### config.mk
export PLATFORM = ihp-sg13g2
export DESIGN_NAME = tdc_hit_encoder
export DESIGN_NICKNAME = d
export VERILOG_FILES = /design/src/rtl/tdc_pkg.sv /design/src/rtl/tdc_popcount.sv /design/src/rtl/tdc_hit_encoder.sv
export SDC_FILE = /design/constraint.sdc
export NUM_CORES = 1
export LEC_CHECK = 0
export BUFFER_PORTS_ARGS = -buffer_cell sg13g2_buf_2
export CAP_MARGIN = 15
export CORE_ASPECT_RATIO = 0.8
export CORE_MARGIN = 20
export CORE_UTILIZATION = 41
export DETAILED_ROUTE_END_ITERATION = 10
export GPL_TIMING_DRIVEN = 0
export PLACE_DENSITY = 0.64
export SYNTH_ARGS = -nofsm -noshare
export SYNTH_HDL_FRONTEND = slang
export SYNTH_HIERARCHICAL = 1
export SYNTH_SLANG_ARGS = --single-unit
export TNS_END_PERCENT = 20
### constraint.sdc
create_clock -name clk -period 2.5 [get_ports clk]
set_input_delay 0.375 -clock clk [delete_from_list [all_inputs] [get_ports clk]]
set_output_delay 0.375 -clock clk [all_outputs]
set_load 0.05 [all_outputs]
### src/rtl/tdc_pkg.sv
// Shared TDC types/constants; macro TDC_BUBBLE_FILTER_EN selects the bubble-filter pipeline depth.
// Event record is sized from the package defaults, so non-default NTAPS/COARSE_W also need these updated.
package tdc_pkg;

  function automatic int fineW(input int nTaps);
    return $clog2(nTaps + 1);
  endfunction

  localparam int TDC_NTAPS    = 64;
  localparam int TDC_COARSE_W = 16;
  localparam int TDC_FINE_W   = fineW(TDC_NTAPS);

  typedef struct packed {
    logic [TDC_FINE_W-1:0]   fine;
    logic [TDC_COARSE_W-1:0] coarse;
  } tdcEvent_t;

`ifdef TDC_BUBBLE_FILTER_EN
  localparam int LAT = 4;
`else
  localparam int LAT = 3;
`endif

endpackage

### src/rtl/tdc_popcount.sv
// Two-level pipelined popcount of the tap vector with sideband valid/tag.
// Latency 2 clk, no backpressure: one vector accepted every clk.
module tdc_popcount import tdc_pkg::*; #(
  parameter int NTAPS = 64,
  parameter int GROUP = 8,
  parameter int TAG_W = 16,
  localparam int FINE_W = fineW(NTAPS)
) (
  input  logic              clk,
  input  logic              iRst,
  input  logic              iVld,
  input  logic [TAG_W-1:0]  iTag,
  input  logic [NTAPS-1:0]  iTaps,
  output logic              oVld,
  output logic [TAG_W-1:0]  oTag,
  output logic [FINE_W-1:0] oFine
);

  localparam int NGRP   = NTAPS / GROUP;
  localparam int PART_W = $clog2(GROUP + 1);

  logic [NGRP-1:0][PART_W-1:0] partNext, part;
  logic                        vld1;
  logic [TAG_W-1:0]            tag1;
  logic [FINE_W-1:0]           sumNext;

  always_comb begin
    partNext = '0;
    for (int g = 0; g < NGRP; g++)
      for (int b = 0; b < GROUP; b++)
        partNext[g] = partNext[g] + PART_W'(iTaps[g*GROUP + b]);
  end

  always_comb begin
    sumNext = '0;
    for (int g = 0; g < NGRP; g++)
      sumNext = sumNext + FINE_W'(part[g]);
  end

  always_ff @(posedge clk or negedge iRst) begin
    if (!iRst) begin
      part  <= '0;
      vld1  <= 1'b0;
      tag1  <= '0;
      oVld  <= 1'b0;
      oTag  <= '0;
      oFine <= '0;
    end else begin
      part  <= partNext;
      vld1  <= iVld;
      tag1  <= iTag;
      oVld  <= vld1;
      oTag  <= tag1;
      oFine <= sumNext;
    end
  end

endmodule

### src/rtl/tdc_hit_encoder.sv
// TDC hit encoder: edge-detects hits, encodes fine (ones count) + coarse tag, queues in a FWFT FIFO.
// Latency iTaps->oValid 3 clk (4 with TDC_BUBBLE_FILTER_EN); on a full FIFO without pop the event is dropped and oOverflow set.
module tdc_hit_encoder import tdc_pkg::*; #(
  parameter int NTAPS      = TDC_NTAPS,
  parameter int GROUP      = 8,
  parameter int COARSE_W   = TDC_COARSE_W,
  parameter int FIFO_DEPTH = 4,
  localparam int FINE_W    = fineW(NTAPS)
) (
  input  logic                clk,
  input  logic                iRst,
  input  logic [NTAPS-1:0]    iTaps,
  input  logic                iReady,
  input  logic                iClrOvf,
  output logic                oValid,
  output logic [FINE_W-1:0]   oFine,
  output logic [COARSE_W-1:0] oCoarse,
  output logic                oOverflow
);

  localparam int AW = $clog2(FIFO_DEPTH);

  logic [COARSE_W-1:0] coarseCnt, c0;
  logic [NTAPS-1:0]    t0;
  logic                p0, evt0;

  always_ff @(posedge clk or negedge iRst) begin
    if (!iRst) begin
      coarseCnt <= '0;
      c0        <= '0;
      t0        <= '0;
      p0        <= 1'b0;
    end else begin
      coarseCnt <= coarseCnt + 1'b1;
      c0        <= coarseCnt;
      t0        <= iTaps;
      p0        <= t0[0];
    end
  end

  // Rising edge of the launch tap only, so a held hit yields one event.
  assign evt0 = t0[0] & ~p0;

  logic [NTAPS-1:0]    pcTaps;
  logic                pcVld;
  logic [COARSE_W-1:0] pcTag;

`ifdef TDC_BUBBLE_FILTER_EN
  logic [NTAPS+1:0] ext;
  logic [NTAPS-1:0] majNext, tf;
  logic             evtF;
  logic [COARSE_W-1:0] cF;

  // Padded so the launch side reads as 1 and the far end as 0.
  assign ext = {1'b0, t0, 1'b1};

  always_comb begin
    majNext = '0;
    for (int i = 0; i < NTAPS; i++)
      majNext[i] = (ext[i] & ext[i+1]) | (ext[i+1] & ext[i+2]) | (ext[i] & ext[i+2]);
  end

  always_ff @(posedge clk or negedge iRst) begin
    if (!iRst) begin
      tf   <= '0;
      evtF <= 1'b0;
      cF   <= '0;
    end else begin
      tf   <= majNext;
      evtF <= evt0;
      cF   <= c0;
    end
  end

  assign pcTaps = tf;
  assign pcVld  = evtF;
  assign pcTag  = cF;
`else
  assign pcTaps = t0;
  assign pcVld  = evt0;
  assign pcTag  = c0;
`endif

  logic              push;
  logic [FINE_W-1:0] pcFine;
  logic [COARSE_W-1:0] pushTag;

  tdc_popcount #(
    .NTAPS (NTAPS),
    .GROUP (GROUP),
    .TAG_W (COARSE_W)
  ) uPopcount (
    .clk   (clk),
    .iRst  (iRst),
    .iVld  (pcVld),
    .iTag  (pcTag),
    .iTaps (pcTaps),
    .oVld  (push),
    .oTag  (pushTag),
    .oFine (pcFine)
  );

  tdcEvent_t mem [FIFO_DEPTH];
  tdcEvent_t evtIn, head, lastEvt, outEvt;
  logic [AW:0] wrPtr, rdPtr;
  logic        empty, full, pop, accept, drop;

  assign evtIn  = {pcFine, pushTag};
  assign empty  = (wrPtr == rdPtr);
  assign full   = (wrPtr[AW-1:0] == rdPtr[AW-1:0]) && (wrPtr[AW] != rdPtr[AW]);
  assign pop    = ~empty & iReady;
  // When full, the slot being written is the one popped this cycle.
  assign accept = push & (~full | pop);
  assign drop   = push & full & ~pop;
  assign head   = mem[rdPtr[AW-1:0]];

  always_ff @(posedge clk) begin
    if (accept) mem[wrPtr[AW-1:0]] <= evtIn;
  end

  always_ff @(posedge clk or negedge iRst) begin
    if (!iRst) begin
      wrPtr     <= '0;
      rdPtr     <= '0;
      lastEvt   <= '0;
      oOverflow <= 1'b0;
    end else begin
      if (accept) wrPtr <= wrPtr + 1'b1;
      if (pop) begin
        rdPtr   <= rdPtr + 1'b1;
        lastEvt <= head;
      end
      if (drop)         oOverflow <= 1'b1;
      else if (iClrOvf) oOverflow <= 1'b0;
    end
  end

  // Empty FIFO presents the last popped event so outputs never glitch to stale slots.
  assign outEvt  = empty ? lastEvt : head;
  assign oValid  = ~empty;
  assign oFine   = outEvt.fine;
  assign oCoarse = outEvt.coarse;

endmodule

---- Yosys cells after proc, flatten, opt, wreduce, memory -nomap -nowiden ----
Memory sizes are Yosys's and may differ from the RTL's.
Cells that the tools add are included.
cells by class
  add/subtract/negate cells ............... 66
  $mul .................................... 0
  div/mod/pow operators ................... 0
  order comparisons ....................... 0
  equal/unequal tests ..................... 3
  shifts and indexed selects .............. 0
  multiplexer cells ....................... 5
  bitwise logic cells ..................... 10
  reduce and logical (&&, ||, !) cells .... 2
operators by type and width
  cell                                           number
  adder 4 x 1 -> 4 bit                           48
  adder 7 x 4 -> 7 bit                           6
  2-to-1 mux 23 bit                              1
  adder 1 x 1 -> 2 bit                           8
  adder 16 x 1 -> 16 bit, second input constant  1
  adder 3 x 1 -> 3 bit, second input constant    2
  adder 4 x 4 -> 5 bit                           1
  bitwise AND 1 bit                              5
  2-to-1 mux 1 bit                               4
  inverter 1 bit                                 4
  == test 3 bit                                  1
  == test 2 bit                                  1
  nonzero test 2 bit                             1
  logical AND 1 bit                              1
  inequality test 1 bit                          1
  OR 1 bit                                       1
word-level totals
  flip-flop bits (word level) ............. 200
  bits in latches ......................... 0
  memory bits (writable) .................. 92
  memory bits (read-only) ................. 0
  input bits .............................. 68
  output and inout port bits .............. 25
  word-level logic and storage cells ...... 109
  memories kept ........................... 1
memory list
  name  words  bits a word  read ports  clocked after Yosys merged registers in  write ports  RTL line                source
  mem   4      23           1           0                                        1            tdc_hit_encoder.sv:103  tdcEvent_t mem [FIFO_DEPTH];

---- Longest topological paths before layout ----
Gate-level depths: netlist of run 1.
  depth in word-level cells ............... 7
  gate-level depth with buffers ........... 13
  gate-level depth less buffers ........... 12

---- Modules after synthesis ----
Netlist of run 1, hierarchy kept.
modules (own cells, without submodules)
  module           instances  cells each  area each (um^2)  seq. area each (um^2)
  tdc_hit_encoder  1          469         15502.2           10728.5
  tdc_popcount     1          509         8093.4            3576.2

---- Worst setup path after synthesis of run 1 ----
No wires, ideal clock.
  kind .................................... register to register
  from .................................... register uPopcount/part[6] in the netlist's numbering
  to ...................................... register uPopcount.oFine[5]
  setup time .............................. 0.127 ns
  arrival ................................. 1.840 ns
  required time ........................... 2.373 ns
  setup slack ............................. 0.533 ns
  stages on the path, launching flop included .. 13
  buffers on the path ..................... 0
  clock period less this slack ............ 1.967 ns
  cell sequence ........................... dfrbpq_1 > xnor2_1 > xnor2_1 > a22oi_1 > a22oi_1 > xnor2_1 > xnor2_1 > xnor2_1 > a21oi_2 > nor3_2 > or4_2 > nand4_1 > xnor2_1
between the ends
  word-level cells in the longest chain between the ends .. 7
RTL lines
  item                               RTL line            source
  start: declaration                 tdc_popcount.sv:22  logic [NGRP-1:0][PART_W-1:0] partNext, part;
  start signal: assignment           tdc_popcount.sv:49  part <= partNext;
  adder 4 x 4 -> 5 bit               tdc_popcount.sv:37  sumNext = sumNext + FINE_W'(part[g]);
  adder 7 x 4 -> 7 bit (6 in a row)  tdc_popcount.sv:37
  named net uPopcount.sumNext[5]     tdc_popcount.sv:25  logic [FINE_W-1:0] sumNext;
  end signal: assignment             tdc_popcount.sv:54  oFine <= sumNext;
  end: declaration                   tdc_popcount.sv:16  output logic [FINE_W-1:0] oFine
The timed path passes the listed nets, and every way through them passes these cells.
A chain may end at the register's enable or synchronous reset.

---- Final worst setup path of run 1 ----
Same ends and word-level chain as after synthesis.

==> reports/qor.txt, run 1 <==
FILL cells - 3039
Hold buffers post-CTS - 0
Hold depth - 1
#FFs+latches synth - 292
Hold_sp - iTaps[52]
Post-Route WL - 33710 µm
Clock transition at path regs - 0.03 ns
Longest Clk Path Bufs - 3
ANT nets after route - 0
Clock Tree Root - buf_8
HP Class - in -> reg
Post-detail-place hpwl - 24930 µm
Sequential area share after synthesis - 0.6062
Reg-to-reg endpoint - uPopcount/oFine[5]
Crit-path cells - xnor2_1 -> xnor2_1 -> a22oi_1 -> a22oi_1 -> xnor2_1 -> xnor2_1 -> xnor2_1 -> nor2_1 -> nor3_2 -> or4_2 -> nand4_1 -> xnor2_1
Critical Path AT - 2.50 ns
Worst-skew pair later-pin latency - 0.31 ns
FF-to-FF Start - uPopcount/part[6]
Total Power - 0.01673 W
DR vias/cell - 5.986
I/O Pins - 93
Max H-tree Level - 3
Routed len/inst - 26.67 µm
Largest net degree at the start of global routing - 9
Top post-synthesis cells by area - dfrbpq_1, mux2_1, xnor2_1
Diodes inserted - 0
Critical path type - reg -> reg
Bufs and invs on worst path - 0
Hold_ws - 0.1547 ns
Commonest cells after routing, fill and taps aside - dfrbpq_1, mux2_1, xnor2_1, buf_2, tiehi
Cell mode on critical path - xnor2_1
First-pass DRT Iterations - 4
Share of the synthesized area in the top cell type - 0.6062
WP data required - 2.68 ns
Synth cell types - 36
Time the worst path needs with I/O delays and setup - 2.312 ns
Post-synth top area cell - dfrbpq_1
Die Y - 254.6 µm
Cell Rows - 56
PwrDens - 607.8 mW/mm²
Critical Path Fanout Max - 6
Min-Delay Endpoint - pcTaps[52]
Slowest CP cell - xnor2_1
DR vias - 7566
# DRC - 0
DIE AREA - 0.07846 mm²
Reg2reg path depth - 12
Fraction of layout cells with a size suffix above 1 - 0.1400
Initial antenna violation count - 0
Clock sinks - 292
Period utilisation layout - 0.9249
Delay-heaviest family, CP - XOR/XNOR gates
Max incr delay on CP - 0.27 ns
CTS tree - done
Synth Instances - 978
Die X - 308.2 µm
Commonest non-fill, non-tap cell in the layout - dfrbpq_1
First-pass GRT wire length - 53500 µm
Worst Setup Start Kind - register
Total track usage - 0.05709
Syn-to-layout area delta - 16.66%
Syn Area/Cell - 24.13 µm²
Initial Util - 0.4162
Core area - 0.05670 mm²
Tapcells - 0
Final hold vios - 0
CTS Buf Count - 46
Area of the multi-input gates - 0.008397 mm²
Max-Cap Viols - 0
P_leak - 2036 nW
Clock Skew - 0.008116 ns
Grt total ovfl - 0
Storage element area - 0.01430 mm²
Rel. slew slack - 0.8391
VDD IR-drop max - 11.41 mV
Post-layout nets - 1330
Number of I/O port buffers - 92
DR iter-0 viols - 261
Vias in the first global route - 8135
Yosys warns - 4
RSZ-0062 raised after global routing - no
Outcome - finished clean
# setup viols final - 0
Worst slew pin tran - 0.4034 ns
Flop-to-flop setup slack - 0.19 ns
Fmax - 432.5 MHz
Max-fanout violation count - 0
Placer Congestion - 0.5152
Setup crit end kind - register
Final Slew Violations - 0
Post-Syn Area - 0.02360 mm²
[metrics by stage]
step | setup TNS, ns | util | cells | setup slack [ns] | area (µm²)
after CTS | 0 | 0.4854 | 1264 | 0.002998 | 27520
after detailed placement | 0 | 0.4493 | 1214 | 0.1110 | 25480
after global routing | 0 | 0.4855 | 1264 | 0.02561 | 27530
after floorplan | 0 | - | 1069 | 0.5326 | 24260
after global placement | -108.59 | 0.4426 | 1161 | -0.6490 | 25090
final | 0 | 0.4855 | 1264 | 0.1877 | 27530
[layer usage]
| layer | GRT usage | wire (µm) | share of wire |
|---|---|---|---|
| Metal3 | 0.09858 | 15710 | 0.47 |
| Metal5 | 0 | 0 | 0 |
| Metal2 | 0.1328 | 17700 | 0.53 |
| Metal4 | 0 | 295 | 0.0088 |
[Yosys cell counts]
| library cell | count |
|---|---|
| dfrbpq_1 | 292 |
| mux2_1 | 138 |
| xnor2_1 | 114 |
| nor2_1 | 58 |
| o21ai_1 | 49 |
| nand2_1 | 45 |
| a21oi_1 | 39 |
| xor2_1 | 30 |
| inv_1 | 28 |
| mux4_1 | 23 |
| nand3_1 | 20 |
| a22oi_1 | 18 |
| a21o_1 | 13 |
| nand4_1 | 13 |
| nand2b_1 | 12 |
| and2_1 | 10 |
| buf_16 | 9 |
| buf_1 | 8 |
| buf_8 | 8 |
| nor2b_1 | 7 |
| nor3_1 | 7 |
| and4_1 | 6 |
| buf_2 | 4 |
| or2_1 | 4 |
| or3_1 | 4 |
| buf_4 | 3 |
| nor2_2 | 3 |
| a221oi_1 | 2 |
| and3_1 | 2 |
| nand3b_1 | 2 |
| nor4_1 | 2 |
| a21oi_2 | 1 |
| nor3_2 | 1 |
| or4_1 | 1 |
| or4_2 | 1 |
| tiehi | 1 |
[logic make-up (layout without fill, tap and decap cells)]
kind of cell	count (synthesis)	in the layout	share of synthesized area
buffers and inverters	60	255	0.03760
AOI/OAI and AO/OA	122	122	0.05095
other	1	92	0.0003076
xor gates and xnor gates	144	144	0.08858
and+or+nand+nor	198	198	0.07305
DFF	292	292	0.6062
muxes	161	161	0.1433
[worst max-delay path by stage]
stage	to	startpoint	slack, ns	cells past startpoint
after floorplan	uPopcount/oFine[5]	uPopcount/part[6]	0.53	12
after global placement	lastEvt[1]	iRst	-0.65	1
after detailed placement	oCoarse[12]	rdPtr[0]	0.11	10
after CTS	oCoarse[13]	rdPtr[0]	0.003	7
after global routing	oCoarse[12]	rdPtr[0]	0.03	10
final	uPopcount/oFine[5]	uPopcount/part[6]	0.19	12
[where the power goes]
group / internal, W / switching [W]
registers: 0.00743 / 0.000316
clock network: 0.00258 / 0.00133
logic: 0.00255 / 0.00252
[what timing repair did]
item / CTS / global route
setup buffers: 0 / 0
gates resized for setup: 3 / 3
pin swaps: 0 / 0
endpoints found under the setup margin: 19 / 18
[layout make-up]
type	instances	share of cell area
tie	92	0.02426
sequential	292	0.5196
multi-input combinational	625	0.3050
inverter	28	0.005537
timing repair buffer	145	0.04482
buffer	32	0.02669
clock inverter	1	0.0003955
clock buffer	49	0.07362
[worst reg2reg max path, delay by kind of cell (launching register included)]
family,cells,stage delay [ns]
XOR/XNOR,6,1.09
flip-flops,1,0.21
AND/OR/NAND/NOR,4,0.59
AO/OA/AOI/OAI,2,0.30
[state kept, by name, indices dropped and copies added, names as in the netlist]
register         cells
mem                 92
uPopcount/vld1       1
coarseCnt           16
uPopcount/part      32
p0                   1
uPopcount/tag1      16
c0                  16
lastEvt             23
oOverflow            1
rdPtr                3
wrPtr                3
pcTaps              64
uPopcount/oTag      16
uPopcount/oVld       1
uPopcount/oFine      7
(Power assumes the default switching activity.)
==> run 2: changes to the inputs <==
--- a/config.mk
+++ b/config.mk
@@ -5,14 +5,14 @@
 export SDC_FILE = /design/constraint.sdc
 export NUM_CORES = 1
 export LEC_CHECK = 0
-export BUFFER_PORTS_ARGS = -buffer_cell sg13g2_buf_2
+export BUFFER_PORTS_ARGS = -buffer_cell sg13g2_buf_4
 export CAP_MARGIN = 15
 export CORE_ASPECT_RATIO = 0.8
 export CORE_MARGIN = 20
-export CORE_UTILIZATION = 41
+export CORE_UTILIZATION = 40
 export DETAILED_ROUTE_END_ITERATION = 10
 export GPL_TIMING_DRIVEN = 0
-export PLACE_DENSITY = 0.64
+export PLACE_DENSITY = 0.63
 export SYNTH_ARGS = -nofsm -noshare
 export SYNTH_HDL_FRONTEND = slang
 export SYNTH_HIERARCHICAL = 1
==> reports/qor.txt, run 2 (synthesis gave the netlist of run 1 again) <==
Outcome - finished clean
Initial Util - 0.4110
Clock Skew - 0.008017 ns
Max-fanout violation count - 0
Design area - 0.02803 mm²
DR vias - 7568
Post-DP Area - 0.02598 mm²
Vias in the first global route - 8254
Syn-to-layout area delta - 18.78%
DIE AREA - 0.08014 mm²
I/O Pins - 93
Setup_tns - 0 ns
Max-Cap Viols - 0
RSZ-0062 raised after global routing - no
Max H-tree Level - 3
Clock transition at path regs - 0.03 ns
Longest Clk Path Bufs - 3
Clock Tree Root - buf_8
# DRC - 0
WP data required - 2.12 ns
Initial antenna violation count - 0
Routed len/inst - 26.87 µm
Die Y - 257.2 µm
Die X - 311.6 µm
Core area - 0.05741 mm²
ANT nets after route - 0
Placer Congestion - 0.5158
Metal3 WL post-DR - 16420 µm
# setup viols final - 0
Worst Setup Start Kind - register
Clock sinks - 292
WL Metal4 - 206 µm
DR iter-0 viols - 378
CTS Buf Count - 46
P_leak - 2061 nW
Critical path type - reg -> out
Final Slew Violations - 0
Core Util, Final - 0.4882
Time the worst path needs with I/O delays and setup - 2.279 ns
First-pass GRT wire length - 53980 µm
Period utilisation layout - 0.9115
Diodes inserted - 0
Total track usage - 0.05649
Critical Path AT - 1.90 ns
Fmax - 438.8 MHz
First-pass DRT Iterations - 4
Number of I/O port buffers - 92
Routed length on Metal2 - 17350 µm
Pre-CTS setup slack - 0.1390 ns
Fin worst setup slack - 0.2213 ns
Post-Route WL - 33970 µm
Hold_ws - 0.1549 ns
Worst slew pin tran - 0.3876 ns
Grt total ovfl - 0
HP Class - in -> reg
Number of flip-flops under the largest register name - 92
Commonest cells after routing, fill and taps aside - dfrbpq_1, mux2_1, xnor2_1, buf_4, tiehi
Post-detail-place hpwl - 25360 µm
Fraction of layout cells with a size suffix above 1 - 0.1392
VDD IR-drop max - 15.59 mV
Commonest non-fill, non-tap cell in the layout - dfrbpq_1
Final hold vios - 0
Rel. slew slack - 0.8454
Tapcells - 0
Post-layout nets - 1330
Cell Rows - 56
CTS tree - done
Setup crit end kind - primary output
PwrDens - 600.0 mW/mm²
DR vias/cell - 5.987
Worst-skew pair later-pin latency - 0.31 ns
Largest net degree at the start of global routing - 9
Critical Path Fanout Max - 8
[run 2: worst max-delay path, cell delays in order (launching register included)]
cell and delay, ns:
dfrbpq_1 0.22, buf_16 0.10, buf_4 0.15, xnor2_1 0.10, nand3b_1 0.06, buf_4 0.10
buf_1 0.20, buf_2 0.17, buf_2 0.18, mux2_1 0.22, buf_4 0.12
[run 2: where the power goes]
part	internal (W)	switching, W
Combinational	0.00268	0.00247
Clock	0.00258	0.00133
Sequential	0.00743	0.000318
Total	0.0127	0.00412
[run 2: path summary, 6_finish.rpt]
check	slack [ns]	cells past startpoint	start	end
worst max-delay path	0.22	10	rdPtr[0]	oCoarse[12]
worst min-delay path	0.15	1	iTaps[61]	pcTaps[61]
worst max register to register	0.28	12	uPopcount/part[6]	uPopcount/oFine[5]
worst min register to register	0.19	0	uPopcount/tag1[3]	uPopcount/oTag[3]
max in group asynchronous	1.15	6	iRst	c0[13]
min in group asynchronous	0.62	3	iRst	uPopcount/part[21]
[run 2: routing by layer]
layer	track usage	vias up	part of all wire
Metal1	-	4139	-
Metal2	0.1298	3393	0.51
Metal4	0	0	0.0061
Metal5	0	-	0
Metal3	0.09925	36	0.48
[run 2: metrics by stage]
step           total power (W)  std cells
6_report               0.01682       1264
5_1_grt                0.01760       1264
4_1_cts                0.01697       1264
3_5_place_dp           0.01300       1214
3_3_place_gp           0.01285       1161
2_1_floorplan          0.01182       1069
[run 2: final cells by class]
| class | instances | area, µm² |
|---|---|---|
| Buffer | 32 | 734.8 |
| Clock buffer | 49 | 2027 |
| Clock inverter | 1 | 10.89 |
| Fill cell | 3059 | 29380 |
| Inverter | 28 | 152.4 |
| Multi-Input combinational cell | 625 | 8397 |
| Sequential cell | 292 | 14300 |
| Tie cell | 92 | 667.7 |
| Timing Repair Buffer | 145 | 1733 |
[run 2: what timing repair did]
action                                  CTS  global route
cloned                                    0             0
endpoints found under the setup margin   17            10
hold buffers                              0             0
setup buffers                             0             0
gates resized for setup                   3             2
==> run 3: changes to the inputs <==
--- a/config.mk
+++ b/config.mk
@@ -13,6 +13,7 @@
 export DETAILED_ROUTE_END_ITERATION = 10
 export GPL_TIMING_DRIVEN = 0
 export PLACE_DENSITY = 0.63
+export REMOVE_ABC_BUFFERS = 1
 export SYNTH_ARGS = -nofsm -noshare
 export SYNTH_HDL_FRONTEND = slang
 export SYNTH_HIERARCHICAL = 1
==> reports/qor.txt, run 3 (synthesis gave the netlist of run 1 again) <==
Clock sinks - 292
Grt total ovfl - 0
Core area - 0.05741 mm²
CTS Buf Count - 46
Number of flip-flops under the largest register name - 92
Final Slew Violations - 0
Vias in the first global route - 8216
Longest Clk Path Bufs - 3
Number of I/O port buffers - 92
Die Y - 257.2 µm
Initial Util - 0.4110
Setup crit end kind - primary output
Initial antenna violation count - 0
Worst Setup Start Kind - register
DR iter-0 viols - 240
RSZ-0062 raised after global routing - no
First-pass DRT Iterations - 4
P_leak - 2078 nW
Post-Route WL - 35800 µm
Sw Share - 0.2519
Max H-tree Level - 3
Fmax - 447.5 MHz
Placer Congestion - 0.4844
Metal2 Use GR - 0.1436
Fraction of layout cells with a size suffix above 1 - 0.1218
Die X - 311.6 µm
Critical path type - reg -> out
Max-fanout violation count - 0
Storage element area - 0.01430 mm²
Critical Path AT - 1.86 ns
Post-detail-place hpwl - 26300 µm
Sequential fraction of design power - 0.463
Area of the multi-input gates - 0.008397 mm²
Syn-to-layout area delta - 16.13%
Commonest cells after routing, fill and taps aside - dfrbpq_1, mux2_1, xnor2_1, buf_4, tiehi
Clock power frac - 0.234
GR Util Metal3 - 0.09820
# DRC - 0
Clock transition at path regs - 0.03 ns
Critical Path Fanout Max - 8
Rel. slew slack - 0.8156
GR Util Metal4 - 0.0002692
Period utilisation layout - 0.8938
Pre-CTS setup slack - -0.1428 ns
Routed len/inst - 28.69 µm
Post-layout nets - 1314
Fin worst setup slack - 0.2654 ns
DR vias/cell - 6.107
Worst-skew pair later-pin latency - 0.31 ns
Total track usage - 0.05929
Global route hottest layer - Metal2
ANT nets after route - 0
HP Class - in -> reg
FILL cells - 3123
Commonest non-fill, non-tap cell in the layout - dfrbpq_1
VDD IR-drop max - 22.23 mV
Hold buffers post-CTS - 0
Worst slew pin tran - 0.4623 ns
P_int - 0.01252 W
First-pass GRT wire length - 56220 µm
Max-Cap Viols - 0
Final hold vios - 0
Diodes inserted - 0
Net Switching - 0.004218 W
DR vias - 7621
Comb pwr share - 0.303
Clock Tree Root - buf_8
Cell Rows - 56
DIE AREA - 0.08014 mm²
Outcome - finished clean
CTS tree - done
# setup viols final - 0
Largest net degree at the start of global routing - 9
PwrDens - 611.0 mW/mm²
I/O Pins - 93
Setup_tns - 0 ns
Clock Skew - 0.007388 ns
Time the worst path needs with I/O delays and setup - 2.235 ns
Tapcells - 0
WP data required - 2.12 ns
-- run 3: cell count changes in the layout (fill, tap and decap cells not counted) --
cell and change:
buf_8 -8, buf_2 -3, buf_1 +8, buf_4 -4, buf_16 -9
-- run 3: final cells by class --
| cell class | count | share of cell area |
|---|---|---|
| Clock buffer | 49 | 0.07396 |
| Inverter | 28 | 0.005562 |
| Tie cell | 92 | 0.02437 |
| Multi-Input combinational cell | 625 | 0.3064 |
| Clock inverter | 1 | 0.0003973 |
| Sequential cell | 292 | 0.5220 |
| Timing Repair Buffer | 161 | 0.06727 |
-- run 3: power by group through the flow --
stage	registers, W	logic [W]	clock network (W)
after floorplan	0.00780	0.00388	0
final	0.00774	0.00508	0.00392
after global routing	0.00781	0.00556	0.00415
after detailed placement	0.00780	0.00509	0
after CTS	0.00775	0.00511	0.00399
after global placement	0.00796	0.00498	0
-- run 3: metrics by stage --
stage	hold WS (ns)	instance area (µm²)	util	cells	power, W
2_1_floorplan	0.1836	23520	-	1037	0.01169
3_3_place_gp	0.1839	24860	0.4330	1129	0.01293
3_5_place_dp	0.1842	25340	0.4413	1195	0.01289
4_1_cts	0.1217	27390	0.4771	1246	0.01686
5_1_grt	0.1030	27400	0.4773	1248	0.01752
6_report	0.1550	27400	0.4773	1248	0.01674
-- run 3: timing repair --
item	CTS	global route
pin swaps	0	3
gates resized for setup	3	0
setup buffers	1	2
endpoints found under the setup margin	26	1
-- run 3: path summary, 6_finish.rpt --
| kind | from | to | slack (ns) | depth (start not counted) |
|---|---|---|---|---|
| worst max-delay path | rdPtr[1] | oCoarse[3] | 0.27 | 8 |
| worst max register to register | uPopcount/part[18] | uPopcount/oFine[5] | 0.28 | 13 |
| worst min-delay path | iTaps[62] | pcTaps[62] | 0.15 | 1 |
| worst min register to register | c0[1] | uPopcount/tag1[1] | 0.18 | 0 |
| min in group asynchronous | iRst | wrPtr[1] | 0.49 | 2 |
| max in group asynchronous | iRst | pcTaps[35] | 1.12 | 5 |
-- run 3: metal layers --
| layer | wire length [µm] | part of all wire |
|---|---|---|
| Metal5 | 0 | 0 |
| Metal2 | 19370 | 0.54 |
| Metal4 | 263 | 0.0073 |
| Metal3 | 16160 | 0.45 |
-- run 3: critical path, cell delays in order (launching register included) --
cell,delay (ns)
dfrbpq_1,0.16
buf_1,0.14
buf_2,0.21
xnor2_1,0.14
nand3b_1,0.14
buf_2,0.19
buf_1,0.22
mux2_1,0.21
buf_4,0.14
